### src/rtl/uart6551_baudgen.sv
// uart6551_baudgen: 16x/1x baud enables from the 6551 rate table, an override increment, or an external 16x clock.
// Latency: synthesised first pulse at edge ceil(2^ACC_W/inc) after restart; external edge reaches baud16x_ce 3 clk edges after capture.
// Backpressure: none; free-running enables, and any source change or clear restarts cleanly with no glitch pulse.
module uart6551_baudgen #(
  parameter int unsigned CLK_FREQ = 100000000,
  parameter int unsigned ACC_W    = 32
) (
  input  logic             clk,
  input  logic             rst_n,
  input  logic [3:0]       baud_sel,
  input  logic             ext_clk,
  input  logic             inc_ovr_en,
  input  logic [ACC_W-1:0] inc_ovr,
  input  logic             clear,
  output logic             baud16x_ce,
  output logic             baud1x_ce,
  output logic             baud_clk
);

  // Rates are held in hundredths of a baud so the two fractional entries stay exact.
  function automatic logic [ACC_W-1:0] calc_inc(input int k);
    logic [127:0] rate_c;
    logic [127:0] num;
    logic [127:0] den;
    case (k)
      1:       rate_c = 128'd5000;
      2:       rate_c = 128'd7500;
      3:       rate_c = 128'd10992;
      4:       rate_c = 128'd13458;
      5:       rate_c = 128'd15000;
      6:       rate_c = 128'd30000;
      7:       rate_c = 128'd60000;
      8:       rate_c = 128'd120000;
      9:       rate_c = 128'd180000;
      10:      rate_c = 128'd240000;
      11:      rate_c = 128'd360000;
      12:      rate_c = 128'd480000;
      13:      rate_c = 128'd720000;
      14:      rate_c = 128'd960000;
      15:      rate_c = 128'd1920000;
      default: rate_c = 128'd0;
    endcase
    num = (rate_c * 128'd16) << ACC_W;
    den = 128'd100 * 128'(CLK_FREQ);
    calc_inc = ACC_W'((num + (den >> 1)) / den);
  endfunction

  // Constant increment ROM; entry 0 is unused (external clock select).
  logic [ACC_W-1:0] inc_rom [16];
  for (genvar k = 0; k < 16; k++) begin : g_rom
    localparam logic [ACC_W-1:0] INC_K = calc_inc(k);
    assign inc_rom[k] = INC_K;
  end

  logic [ACC_W-1:0] acc_q, acc_d;
  logic             ce16_q, ce16_d;
  logic             ce1_q, ce1_d;
  logic             bclk_q, bclk_d;
  logic [3:0]       div16_q, div16_d;
  logic             sync1_q, sync1_d;
  logic             sync2_q, sync2_d;
  logic             sync3_q, sync3_d;
  logic [3:0]       sel_prev_q, sel_prev_d;
  logic             ovr_en_prev_q, ovr_en_prev_d;
  logic [ACC_W-1:0] ovr_prev_q, ovr_prev_d;
  logic             armed_q, armed_d;

  logic [ACC_W-1:0] inc_eff;
  logic [ACC_W:0]   sum;
  logic             ext_mode;
  logic             restart;
  logic             pulse;

  // Source selection, restart detection and next-state for accumulator, prescaler and outputs.
  always_comb begin
    inc_eff  = inc_ovr_en ? inc_ovr : inc_rom[baud_sel];
    ext_mode = !inc_ovr_en && (baud_sel == 4'd0);
    // armed_q masks the first cycle after reset so the reset value of the
    // previous-select registers never looks like a source change.
    restart  = clear || (armed_q && ((baud_sel != sel_prev_q) ||
                                     (inc_ovr_en != ovr_en_prev_q) ||
                                     (inc_ovr != ovr_prev_q)));
    sum      = {1'b0, acc_q} + {1'b0, inc_eff};
    pulse    = ext_mode ? (sync2_q & ~sync3_q) : sum[ACC_W];

    sync1_d       = ext_clk;
    sync2_d       = sync1_q;
    sync3_d       = sync2_q;
    sel_prev_d    = baud_sel;
    ovr_en_prev_d = inc_ovr_en;
    ovr_prev_d    = inc_ovr;
    armed_d       = 1'b1;

    acc_d   = '0;
    ce16_d  = 1'b0;
    ce1_d   = 1'b0;
    div16_d = 4'd0;
    bclk_d  = 1'b0;
    if (!restart) begin
      acc_d   = ext_mode ? '0 : sum[ACC_W-1:0];
      ce16_d  = pulse;
      ce1_d   = pulse && (div16_q == 4'hF);
      div16_d = div16_q + {3'b000, pulse};
      bclk_d  = bclk_q ^ pulse;
    end
  end

  // State registers with asynchronous active-low reset.
  always_ff @(posedge clk or negedge rst_n) begin
    if (!rst_n) begin
      acc_q         <= '0;
      ce16_q        <= 1'b0;
      ce1_q         <= 1'b0;
      bclk_q        <= 1'b0;
      div16_q       <= 4'd0;
      sync1_q       <= 1'b0;
      sync2_q       <= 1'b0;
      sync3_q       <= 1'b0;
      sel_prev_q    <= 4'd0;
      ovr_en_prev_q <= 1'b0;
      ovr_prev_q    <= '0;
      armed_q       <= 1'b0;
    end else begin
      acc_q         <= acc_d;
      ce16_q        <= ce16_d;
      ce1_q         <= ce1_d;
      bclk_q        <= bclk_d;
      div16_q       <= div16_d;
      sync1_q       <= sync1_d;
      sync2_q       <= sync2_d;
      sync3_q       <= sync3_d;
      sel_prev_q    <= sel_prev_d;
      ovr_en_prev_q <= ovr_en_prev_d;
      ovr_prev_q    <= ovr_prev_d;
      armed_q       <= armed_d;
    end
  end

  assign baud16x_ce = ce16_q;
  assign baud1x_ce  = ce1_q;
  assign baud_clk   = bclk_q;

endmodule
### config.mk
export PLATFORM = asap7
export DESIGN_NAME = uart6551_baudgen
export DESIGN_NICKNAME = d
export VERILOG_FILES = /design/src/rtl/uart6551_baudgen.sv
export SDC_FILE = /design/constraint.sdc
export NUM_CORES = 1
export LEC_CHECK = 0
export BUFFER_PORTS_ARGS = -buffer_cell BUFx4_ASAP7_75t_R
export CAP_MARGIN = 10
export CORE_MARGIN = 1
export CORE_UTILIZATION = 60
export CORNER = BC
export DETAILED_ROUTE_END_ITERATION = 10
export PLACE_DENSITY = 0.81
export SYNTH_ARGS = -nofsm -noshare
export SYNTH_HDL_FRONTEND = slang
export SYNTH_SLANG_ARGS = --single-unit
export TNS_END_PERCENT = 1
### constraint.sdc
# times in ps, capacitances in fF
create_clock -name clk -period 970 [get_ports clk]
set_clock_uncertainty 15 [all_clocks]
set_input_delay 48.5 -clock clk [delete_from_list [all_inputs] [get_ports clk]]
set_output_delay 48.5 -clock clk [all_outputs]
set_load 1 [all_outputs]
### After elaboration in Yosys (flattened, before gate mapping)

Memories as Yosys holds them, arrays and structs flattened.
Cells that the tools add are included.

* add/subtract/negate cells: 2
* multipliers: 0
* div/mod/pow operators: 0
* magnitude comparators: 1
* eq/ne operators: 4
* shift operators: 0
* mux-type cells: 10
* bitwise operators: 4
* reduce and logical (&&, ||, !) cells: 8

Operators with widths (number)
* 32-bit 2-to-1 mux: 5
* 32-bit by 32-bit adder with 33-bit output: 1
* 32-bit inequality test: 1
* 5-bit >= comparator (second input constant): 1
* 4-bit inverter with 5-bit output: 1
* 4-bit by 1-bit adder with 4-bit output: 1
* 4-bit equality test (second input constant): 1
* 4-bit zero test: 1
* 1-bit 2-to-1 mux: 4
* 4-bit 2-to-1 mux: 1
* 4-bit inequality test: 1
* 1-bit logical AND: 3
* 1-bit logical OR: 3
* 1-bit AND: 1
* 1-bit zero test: 1
* 1-bit inequality test: 1
* 1-bit inverter: 1
* 1-bit bitwise XOR: 1

* flip-flop bits (word level): 80
* latch bits: 0
* bits in writable memories: 0
* memory bits (read-only): 512
* bits of input ports: 41
* word-level logic and storage cells: 42
* memories: 1

Memory list
* (no name shown): words 16, bits a word 32, rd ports 1, clocked after memory_dff 0, write ports 0, line 76 `inc_eff = inc_ovr_en ? inc_ovr : inc_rom[baud_sel];`

### Logic depth before layout (Yosys ltp)

Gate-level depths: netlist of run 1.

* depth in word-level cells: 9
* gate-level depth with buffers: 19
* mapped depth without buffers: 17

### Worst setup path after synthesis of run 1

OpenSTA, ideal clock, no wires.

* path type: input -> register
* start point: in inc_ovr_en
* end point: reg acc_q[19]
* library setup time: 14.6 ps
* data arrival time: 439.8 ps
* setup slack: 500.5 ps
* stages on the path: 19
* cell sequence: BUFx3 BUFx3 BUFx3 BUFx2 BUFx2 AO21x1 NAND2x1 FAx1 FAx1 NAND2x1 OA21x2 AO21x1 AO221x1 OAI21x1 OA211x2 OA21x2 OA21x2 XOR2x2 AND2x2

* word-level cells in the longest chain between the ends: 6
* elaborated cells between the ends (all ways): 11

RTL lines
* from (decl): line 12 `input logic inc_ovr_en,`
* branches (longest 5 deep; another with 32-bit by 32-bit adder with 33-bit output)
* 32-bit 2-to-1 mux (*): line 99 `if (!restart) begin`
* net acc_d[19]: line 55 `logic [ACC_W-1:0] acc_q, acc_d;`
* to (signal assigned): line 111 `acc_q <= '0;`
* to (signal assigned): line 124 `acc_q <= acc_d;`
* to (decl): line 55

Mark *: on every way through the listed nets, which the timed path passes.

### Final worst setup path of run 1

Ends and elaborated chain as after synthesis.

==> results of run 1 <==
[sequential cells by signal (all words and copies together), names as in the netlist]
signal and count:
sel_prev_q 4, acc_q 32, sync2_q 1, ovr_prev_q 32, sync1_q 1, div16_q 4
baud1x_ce 1, baud_clk 1, armed_q 1, baud16x_ce 1, sync3_q 1, ovr_en_prev_q 1
[layout by cell type, fill, tap and decap left out, types with 3 or more instances in the layout]
cell,instances
AOI21x1,10
INVx2,4
NOR2x1,32
XNOR2x1,4
AND3x1,27
AND2x2,62
OR3x1,19
AO31x2,6
INVx1,48
NOR3x1,4
OR2x2,23
OA21x2,28
OAI21x1,15
NAND2x1,34
XNOR2x2,67
OAI22x1,3
OR4x1,17
DFFASRHQNx1,80
MAJx2,23
AND4x1,10
AOI221x1,3
AOI211x1,6
TIEHIx1,81
BUFx4,52
XOR2x2,17
OA31x2,6
BUFx2,68
AO32x1,5
AO221x1,10
AO211x2,4
OR5x1,6
AO21x1,40
OA211x2,18
AND5x1,4
NAND3x1,8
[Yosys cell counts, types with 5 or more instances]
cell	number	share of area, %
AND2x2	62	5.6
BUFx6f	5	0.76
OA31x2	6	1.4
OR3x1	19	1.7
BUFx3	5	0.45
AOI21x1	10	1.2
OR5x1	6	0.73
OR4x1	17	1.8
INVx1	48	2.2
AOI211x1	6	1.1
NAND2x1	34	3.1
OA21x2	28	3.0
XOR2x2	17	2.8
AO32x1	5	0.60
AO221x1	10	1.5
MAJx2	23	3.1
AO31x2	6	1.5
DFFASRHQNx1	80	31
NAND3x1	8	1.3
AO21x1	40	3.6
NOR2x1	32	2.9
XNOR2x2	67	11
BUFx2	20	1.5
OR2x2	23	2.1
OA211x2	18	2.2
AND3x1	27	2.4
OAI21x1	15	1.8
AND4x1	10	1.1
[power by group]
group          switching, mW  leakage (nW)  internal, mW
combinational         0.0731          54.5        0.0791
clock                 0.0530          1.25        0.0284
sequential           0.00712          8.91        0.0972
[cell type report]
cell class,count,area (um2)
inverters,52,2.33
clock buffers,9,0.919
tie cells,81,3.54
repair buffers,111,9.35
well taps,92,2.68
flip-flops and latches,80,30.3
multi-input cells,523,61.1
clock inverters,7,1.36
fillers,734,45.3
[metal layers]
| metal | wire, um | global-route usage (%) | up-vias |
|---|---|---|---|
| M1 | - | - | 2647 |
| M2 | 711 | 26.7 | 4033 |
| M3 | 1100 | 26.3 | 508 |
| M4 | 239 | 2.98 | 43 |
| M5 | 41 | 2.40 | 0 |
| M6 | 0 | 0 | 0 |
| M7 | 0 | 0 | - |
[final timing paths]
path | cells past startpoint | to | from | slack (ps)
worst max-delay path | 17 | acc_q[19] | inc_ovr_en | 415
worst min-delay path | 1 | div16_q[1] | rst_n | 2
worst max register to register | 14 | acc_q[19] | acc_q[0] | 600
worst min register to register | 1 | sync2_q | sync1_q | 18
max in group asynchronous | 1 | acc_q[19] | rst_n | 885
min in group clk | 1 | sel_prev_q[1] | baud_sel[1] | 4
[logic make-up after synthesis]
group,count (synthesis),synth area share (%)
fa+ha+maj,25,3.55
compound gates,162,21.0
flops,80,31.4
other cells,1,0.0453
simple gates,248,24.2
xor+xnor,88,14.7
buf+inv,82,5.14
[worst max-delay path: cells and delay by family]
kind	cells	cell delay, ps
buffers and inverters	2	153
adders and majority gates	2	63
and+or+nand+nor	4	79
xor gates and xnor gates	1	23
AOI/OAI and AO/OA	8	169
==> reports/qor.txt, run 1 <==
Cell area after layout = 112 um2
Leak Pwr = 64.6 nW
Clock-pin slew on the worst setup and hold paths = 22 ps
Sink Count = 80
DRC = 0
CTS tree = built
Final setup TNS = 0 ps
Die Height = 14.7 um
Fin nets = 901
Max-Cap Viols = 0
Cts repair resizes = 0
Final Hold Vio Count = 0
Register area share after synthesis = 31.4%
Inserted Clock Buffers = 9
Crit end category = register
Final period util = 57.3%
Hold Buf Count CTS = 65
Async S/R FF share, synth = 100%
First-pass GRT wire length = 3280 um
Pre-CTS setup slack = 394 ps
Synthesized cell area = 96.5 um2
Slew margin rel. = 42.2%
Via/cell ratio = 7.57
Pin count of the biggest net entering global routing = 81
Peak supply drop = 1110 uV
Worst-Skew Late Latency = 51 ps
Initial Util = 61.5%
Post-DRT Antenna Nets = 0
Synth cell types = 44
Layout area overhead = 15.7%
Die area = 216 um2
Port Buf Inserts = 43
Seq cells post-synth = 80
CTS H-Tree Depth = 3
DR WL/cell = 2.19 um
Endpoints failing setup = 0
Area of the core = 157 um2
Pins Over Slew Limit = 0
Num rows = 46
Vias in the first global route = 6,503
Worst slew pin tran = 185 ps
Startpoint types = input pin
Routability cong. = 0.571
Syn Inst Count = 686
Pwr/cell area = 3030 mW/mm2
Total power = 0.338 mW
Crit-path cells = BUFx4 -> INVx1 -> AND3x1 -> AO21x1 -> NAND2x1 -> FAx1 -> FAx1 -> NAND2x1 -> OA21x2 -> AO21x1 -> AO221x1 -> OAI21x1 -> OA211x2 -> OA21x2 -> OA21x2 -> XOR2x2 -> AND2x2
Post-layout util = 71.1%
Crit Path Class = input pin to register
Chip width = 14.7 um
Total gr overflow = 0
Syn Area/Cell = 0.141 um2
DR vias = 7,231
Layout Cells excl Fill = 955
Number of warnings issued by yosys = 1
Root Driver = BUFx4
Routed wire length = 2100 um
First-pass DRT Iterations = 4
Critical Path AT = 576 ps
Final Critical Period = 555 ps
Hold_ws = 1.70 ps
Diode count = 0
Status = finished clean
# Post-CTS Setup Buffers = 0
Setup ws final = 415 ps
Tot GR Track Use = 12.1%
Placed Cells incl. Taps = 871
CP max stage delay = 119 ps
Max clock buf depth = 2
Share of layout cells above drive strength 1 = 45.4%
Worst-path maximum fanout = 67
RSZ-0062 raised after global routing = false
Slowest cell on crit path = INVx1
Main synth FF type = DFFASRHQNx1
Post-DP Area = 104 um2
CP most frequent cell = OA21x2
Hold Crit Class = input pin to async pin
Initial DRC Count = 200
# IOs = 44
Worst path required time = 991 ps
HPWL after DPL = 1520 um
FMAX = 1.80 GHz
Note: power is estimated with default switching activity, not from simulation.
==> run 2: changes to the inputs <==
- CORE_UTILIZATION: 60 -> 56
- PLACE_DENSITY: 0.81 -> 0.79
- clock period: 970 -> 499 ps (I/O delays scaled with it)
==> run 2 against run 1 <==
Compared with the run above:
- the flow now finishes with violations (negative hold slack)
- wire length up 5.5%
- final cell count up 7.2%
- power up 98%
- non-clock buffer count up 65
- utilization down 2.3 points
- sequential cell count unchanged
- die area up 6.2%
- sequential share of layout area down 1.2 points
- design area up 4.5%
- largest power group unchanged
==> reports/qor.txt, run 2 (synthesis gave the netlist of run 1 again) <==
Final Critical Period = 417 ps
Sw frac = 39.4% (-0.041 points)
Post-DP Area = 105 um2 (+0.50%)
Commonest non-fill, non-tap cell in the layout = BUFx2
End of the critical path = acc_q[19]
Failing checks = negative hold slack
Final setup TNS = 0 ps (unchanged)
Endpoints failing setup = 0 (unchanged)
Crit Path Class = input pin to register
Crit. Startpoint = baud_sel[1]
Placed Cells incl. Taps = 879 (+0.92%)
Chip width = 15.1 um (+3.0%)
Sink Count = 80 (unchanged)
Area of the core = 169 um2 (+7.9%)
Switching pwr = 0.264 mW (+98%)
Worst slew pin tran = 202 ps (+17.1 ps)
Slowest cell on crit path = FAx1
Max clock buf depth = 2 (unchanged)
DRC = 0 (unchanged)
Initial DRC Count = 206 (+3.0%)
Cts repair resizes = 0 (unchanged)
Worst-path maximum fanout = 24 (-64%)
DR WL/cell = 2.16 um (-1.6%)
Worst-Skew Late Latency = 50 ps (about the same)
Pin count of the biggest net entering global routing = 78 (-3.7%)
Via/cell ratio = 7.44 (-1.8%)
Vias in the first global route = 6,791 (+4.4%)
CTS H-Tree Depth = 3 (unchanged)
Cell-internal power = 0.407 mW (+99%)
Fin nets = 966 (+7.2%)
Root Driver = BUFx4
RSZ-0062 raised after global routing = false
Post-DRT Antenna Nets = 0 (unchanged)
CP delay by family, top = compound AO/OA/AOI/OAI gates
Die Height = 15.1 um (+3.0%)
Die area = 229 um2 (+6.2%)
First-pass GRT wire length = 3440 um (+5.0%)
Final Hold Vio Count = 2 (+2)
Num rows = 48 (+4.3%)
Worst path required time = 519 ps (-472 ps)
Levels on crit path = 19 (+2)
Crit end category = register
Total gr overflow = 0 (unchanged)
Startpoint types = input pin
Clock-pin slew on the worst setup and hold paths = 22 ps (about the same)
CTS tree = built
Routability cong. = 0.586 (+2.5%)
HPWL after DPL = 1530 um (+0.50%)
Post-layout util = 68.9% (-2.3 points)
Routed wire length = 2210 um (+5.5%)
Reg power frac = 30.2% (-0.7 points)
Share of layout cells above drive strength 1 = 49.2% (+3.8 points)
FMAX = 2.40 GHz
Layout area overhead = 20.9%
Inserted Clock Buffers = 9 (unchanged)
Worst R2R Path Depth = 14 (unchanged)
# IOs = 44 (unchanged)
Diode count = 0 (unchanged)
CP Buf/Inv Count = 2 (unchanged)
Hold Crit Class = input pin to async pin
Reg2reg setup slack = 131 ps (-469 ps)
Clk pwr share = 23.9% (-0.2 points)
Pins Over Slew Limit = 0 (unchanged)
Layout Cells excl Fill = 1,024 (+7.2%)
Port Buf Inserts = 43 (unchanged)
Initial Util = 57.0% (-4.5 points)
Reg-to-Reg Start = acc_q[0]
Largest registers = acc_q x32, ovr_prev_q x32
Comb pwr share = 45.8% (+0.8 points)
Status = complete, but fails checks
Pwr/cell area = 5750 mW/mm2 (+90%)
Max-Cap Viols = 0 (unchanged)
First-pass DRT Iterations = 4 (unchanged)
Most frequent cells in the layout = BUFx2, TIEHIx1, DFFASRHQNx1
Cell area after layout = 117 um2 (+4.5%)
Peak supply drop = 1860 uV (+68%)
Hold_ws = -4.38 ps (-6.08 ps)
Crit-path cells = BUFx2 -> BUFx4 -> XOR2x2 -> OA21x2 -> AND3x1 -> AO21x1 -> NAND2x1 -> FAx1 -> FAx1 -> NAND2x1 -> OA21x2 -> AO21x1 -> AO221x1 -> OAI21x1 -> OA211x2 -> OA21x2 -> OA21x2 -> XOR2x2 -> AND2x2
DR vias = 7,615 (+5.3%)
CP most frequent cell = OA21x2
Tot GR Track Use = 11.9% (-0.18 points)
Leak Pwr = 67.6 nW (+4.6%)
CP max stage delay = 35 ps (-84 ps)
Critical Path AT = 436 ps (-140 ps)
Reg-to-Reg End = acc_q[19]
Slew margin rel. = 36.8% (-5.3 points)
Final period util = 83.5%
-- run 2: changes by cell type in the layout (fill, tap and decap cells not counted), sizes merged --
cell	previous run	this run
BUF	120	185
-- run 2: area by class of cell --
type / instances / area (um2)
Clock buffer: 9 / 0.919
Clock inverter: 7 / 1.37
Fill cell: 776 / 52.7
Inverter: 52 / 2.33
Multi-Input combinational cell: 523 / 61.1
Sequential cell: 80 / 30.3
Tap cell: 96 / 2.80
Tie cell: 81 / 3.54
Timing Repair Buffer: 176 / 14.2
-- run 2: routing by layer --
metal	part of all wire [%]	routed length [um]	GRT usage, %
M7	0	0	0
M6	0	0	0
M4	11	243	2.15
M5	2.5	56	3.26
M3	52	1160	25.3
M2	34	751	27.0
-- run 2: power by group through the flow --
stage | clock (mW) | combinational (mW) | sequential (mW)
floorplan | 0 | 0.244 | 0.205
global placement | 0 | 0.278 | 0.207
detailed placement | 0 | 0.280 | 0.208
CTS | 0.161 | 0.304 | 0.203
global route | 0.170 | 0.318 | 0.204
finish | 0.160 | 0.307 | 0.203
-- run 2: per-stage QoR --
stage | total power, mW | setup WS (ps)
final | 0.671 | 82.4
after global routing | 0.692 | 75.1
after CTS | 0.668 | 89.1
after detailed placement | 0.488 | 48.6
after global placement | 0.486 | 55.2
after floorplan | 0.449 | 53.1
-- run 2: worst min path at each step --
stage | start | cells after the start | slack, ps | endpoint
after global placement | ext_clk | 1 | 16 | sync1_q
after floorplan | rst_n | 0 | -7 | acc_q[0]
final | rst_n | 3 | -4 | div16_q[1]
after detailed placement | ext_clk | 1 | 16 | sync1_q
after CTS | inc_ovr[29] | 4 | 0.04 | ovr_prev_q[29]
after global routing | inc_ovr[4] | 4 | 0.1 | ovr_prev_q[4]
-- run 2: what timing repair did --
item	4_1_cts	5_1_grt
setup buffers	0	0
endpoints found under the hold margin	126	2
hold buffers	127	2
-- run 2: tightest hold or removal path, stage by stage --
cell and delay [ps]:
BUFx2 10, BUFx2 11, BUFx4 39
==> run 3: changes to the inputs <==
- clock period: 499 -> 380 ps (I/O delays scaled with it)
==> run 3 against run 2 <==
Compared with the run above:
- the run now ends clean
- hold slack improved by 6.4 ps
- final cell count increased by 11%
- critical path depth unchanged
- first-iteration DRC count increased by 27%
- worst setup slack got worse by 71 ps
- highest routed layer unchanged
- sequential cell count unchanged
- die area unchanged
- combinational power increased by 53%
- via count increased by 5.4%
- design area increased by 8.5%
- largest cell class unchanged
- sequential share of layout area decreased by 2.0 points
==> reports/qor.txt, run 3 (synthesis gave the netlist of run 1 again) <==
Hold Crit Class = input pin to register
Routability cong. = 0.592 (+1.1%)
Post-layout util = 74.7% (+5.9 points)
Final period util = 97.1%
Worst-Skew Late Latency = 52 ps (+2 ps)
CTS tree = built
Most frequent cells in the layout = BUFx2, BUFx3, TIEHIx1
FMAX = 2.71 GHz
Total gr overflow = 0 (unchanged)
Reg-to-Reg End = acc_q[31]
Chip width = 15.1 um (unchanged)
CTS H-Tree Depth = 3 (unchanged)
Post-DRT Antenna Nets = 0 (unchanged)
First-pass GRT wire length = 3800 um (+11%)
Startpoint types = input pin
Crit-path cells = BUFx2 -> BUFx4 -> BUFx3 -> BUFx3 -> NAND2x1 -> OR2x2 -> AO33x2 -> AO21x1 -> FAx1 -> BUFx3 -> NOR2x1 -> AO21x1 -> AO32x1 -> OAI21x1 -> OA211x2 -> OA31x2 -> OA31x2 -> XNOR2x1 -> AND2x2
Layout Cells excl Fill = 1,136 (+11%)
Routed wire length = 2400 um (+8.6%)
Setup ws final = 11.0 ps (-71.4 ps)
Crit Path Class = input pin to register
Num rows = 48 (unchanged)
Diode count = 0 (unchanged)
Reg-to-Reg Start = acc_q[0]
Worst R2R Path Depth = 14 (unchanged)
FF+latch area = 30.3 um2 (unchanged)
Pre-CTS setup slack = -27.9 ps (-76.6 ps)
RSZ-0062 raised after global routing = false
# Post-CTS Setup Buffers = 0 (unchanged)
Peak supply drop = 2570 uV (+38%)
Area taken by multi-input logic gates = 61.3 um2 (+0.21%)
Worst hold path depth = 3
Commonest non-fill, non-tap cell in the layout = BUFx2
CP max stage delay = 30 ps (-5 ps)
Final Critical Period = 369 ps
Sink Count = 80 (unchanged)
Filler Cells Inserted = 701 (-9.7%)
Tot GR Track Use = 13.1% (+1.2 points)
Root Driver = BUFx4
Share of layout cells above drive strength 1 = 54.8% (+5.6 points)
First-pass DRT Iterations = 4 (unchanged)
Cell area after layout = 127 um2 (+8.5%)
Largest registers = acc_q x32, ovr_prev_q x32
Placed Cells incl. Taps = 971 (+10%)
Vias in the first global route = 7,603 (+12%)
Port Buf Inserts = 43 (unchanged)
Worst slew pin tran = 168 ps (-34.6 ps)
Die Height = 15.1 um (unchanged)
Initial Util = 57.0% (unchanged)
Worst Hold End = sel_prev_q[1]
Final Hold Vio Count = 0 (-2)
Layout area overhead = 31.2%
Leak Pwr = 76.4 nW (+13%)
Area of the core = 169 um2 (unchanged)
Max-Cap Viols = 0 (unchanged)
Pin count of the biggest net entering global routing = 53 (-32%)
Worst path required time = 401 ps (-118 ps)
Die area = 229 um2 (unchanged)
Max clock buf depth = 2 (unchanged)
Fin nets = 1,078 (+12%)
Total power = 0.948 mW (+41%)
Pwr/cell area = 7490 mW/mm2 (+30%)
Final setup TNS = 0 ps (unchanged)
HPWL after DPL = 1670 um (+9.3%)
Endpoints failing setup = 0 (unchanged)
Status = finished clean
Via/cell ratio = 7.07 (-5.0%)
Initial DRC Count = 262 (+27%)
CP most frequent cell = BUFx3
Slew margin rel. = 47.6% (+11 points)
DRC = 0 (unchanged)
Hold_ws = 2.03 ps (+6.41 ps)
Pins Over Slew Limit = 0 (unchanged)
Critical Path AT = 390 ps (-46 ps)
# IOs = 44 (unchanged)
Cts repair resizes = 0 (unchanged)
Crit end category = register
DR vias = 8,026 (+5.4%)
Hold_sp = baud_sel[1]
Worst-path maximum fanout = 12 (-50%)
Reg2reg setup slack = 28 ps (-103 ps)
Post-DP Area = 113 um2 (+8.1%)
DR WL/cell = 2.11 um (-2.1%)
Inserted Clock Buffers = 9 (unchanged)
Slowest cell on crit path = AO33x2
Clock-pin slew on the worst setup and hold paths = 22 ps (about the same)
run 3: cell types whose count changed in the layout (fill, tap and decap cells not counted):
cell | previous run | this run
BUFx3 | 3 | 90
BUFx2 | 129 | 149
BUFx6f | 1 | 6
NAND3x1 | 8 | 7
NAND3x2 | 0 | 1
run 3: what timing repair did:
action | in CTS | in global routing
endpoints found under the setup margin | 0 | 1
endpoints found under the hold margin | 128 | 3
hold buffers | 148 | 1
run 3: worst max-delay path, delay by kind of cell:
| kind | cells | cell delay (ps) |
|---|---|---|
| xor gates and xnor gates | 1 | 15 |
| and+or+nand+nor | 4 | 54 |
| AOI/OAI and AO/OA | 8 | 185 |
| adders and majority gates | 1 | 24 |
| buffers and inverters | 5 | 87 |
run 3: report_power, final:
| group | switching [mW] | internal (mW) |
|---|---|---|
| Combinational | 0.206 | 0.263 |
| Clock | 0.139 | 0.0732 |
| Sequential | 0.0187 | 0.248 |
run 3: how the worst max path moves through the flow:
stage | startpoint | to | slack [ps] | cells after the start
2_1_floorplan | baud_sel[2] | acc_q[23] | -17 | 18
3_3_place_gp | baud_sel[2] | acc_q[23] | -25 | 18
3_5_place_dp | baud_sel[2] | acc_q[23] | -28 | 18
4_1_cts | baud_sel[2] | acc_q[23] | 11 | 19
5_1_grt | baud_sel[2] | acc_q[29] | 4 | 19
6_report | baud_sel[2] | acc_q[31] | 11 | 19
run 3: layout make-up:
type / count / area share, %
repair buffers: 288 / 19.0
flip-flops and latches: 80 / 24.0
inverters: 52 / 1.84
multi-input cells: 523 / 48.4
well taps: 96 / 2.21
clock buffers: 9 / 0.726
tie cells: 81 / 2.80
clock inverters: 7 / 1.08
run 3: routing by layer:
metal	part of all wire (%)	track usage [%]	vias to the layer above	wire (um)
M1	-	-	3000	-
M2	32	28.7	4372	764
M3	54	29.6	602	1300
M4	11	1.58	52	274
M5	2.5	3.34	0	60
M6	0	0	0	0
M7	0	0	-	0
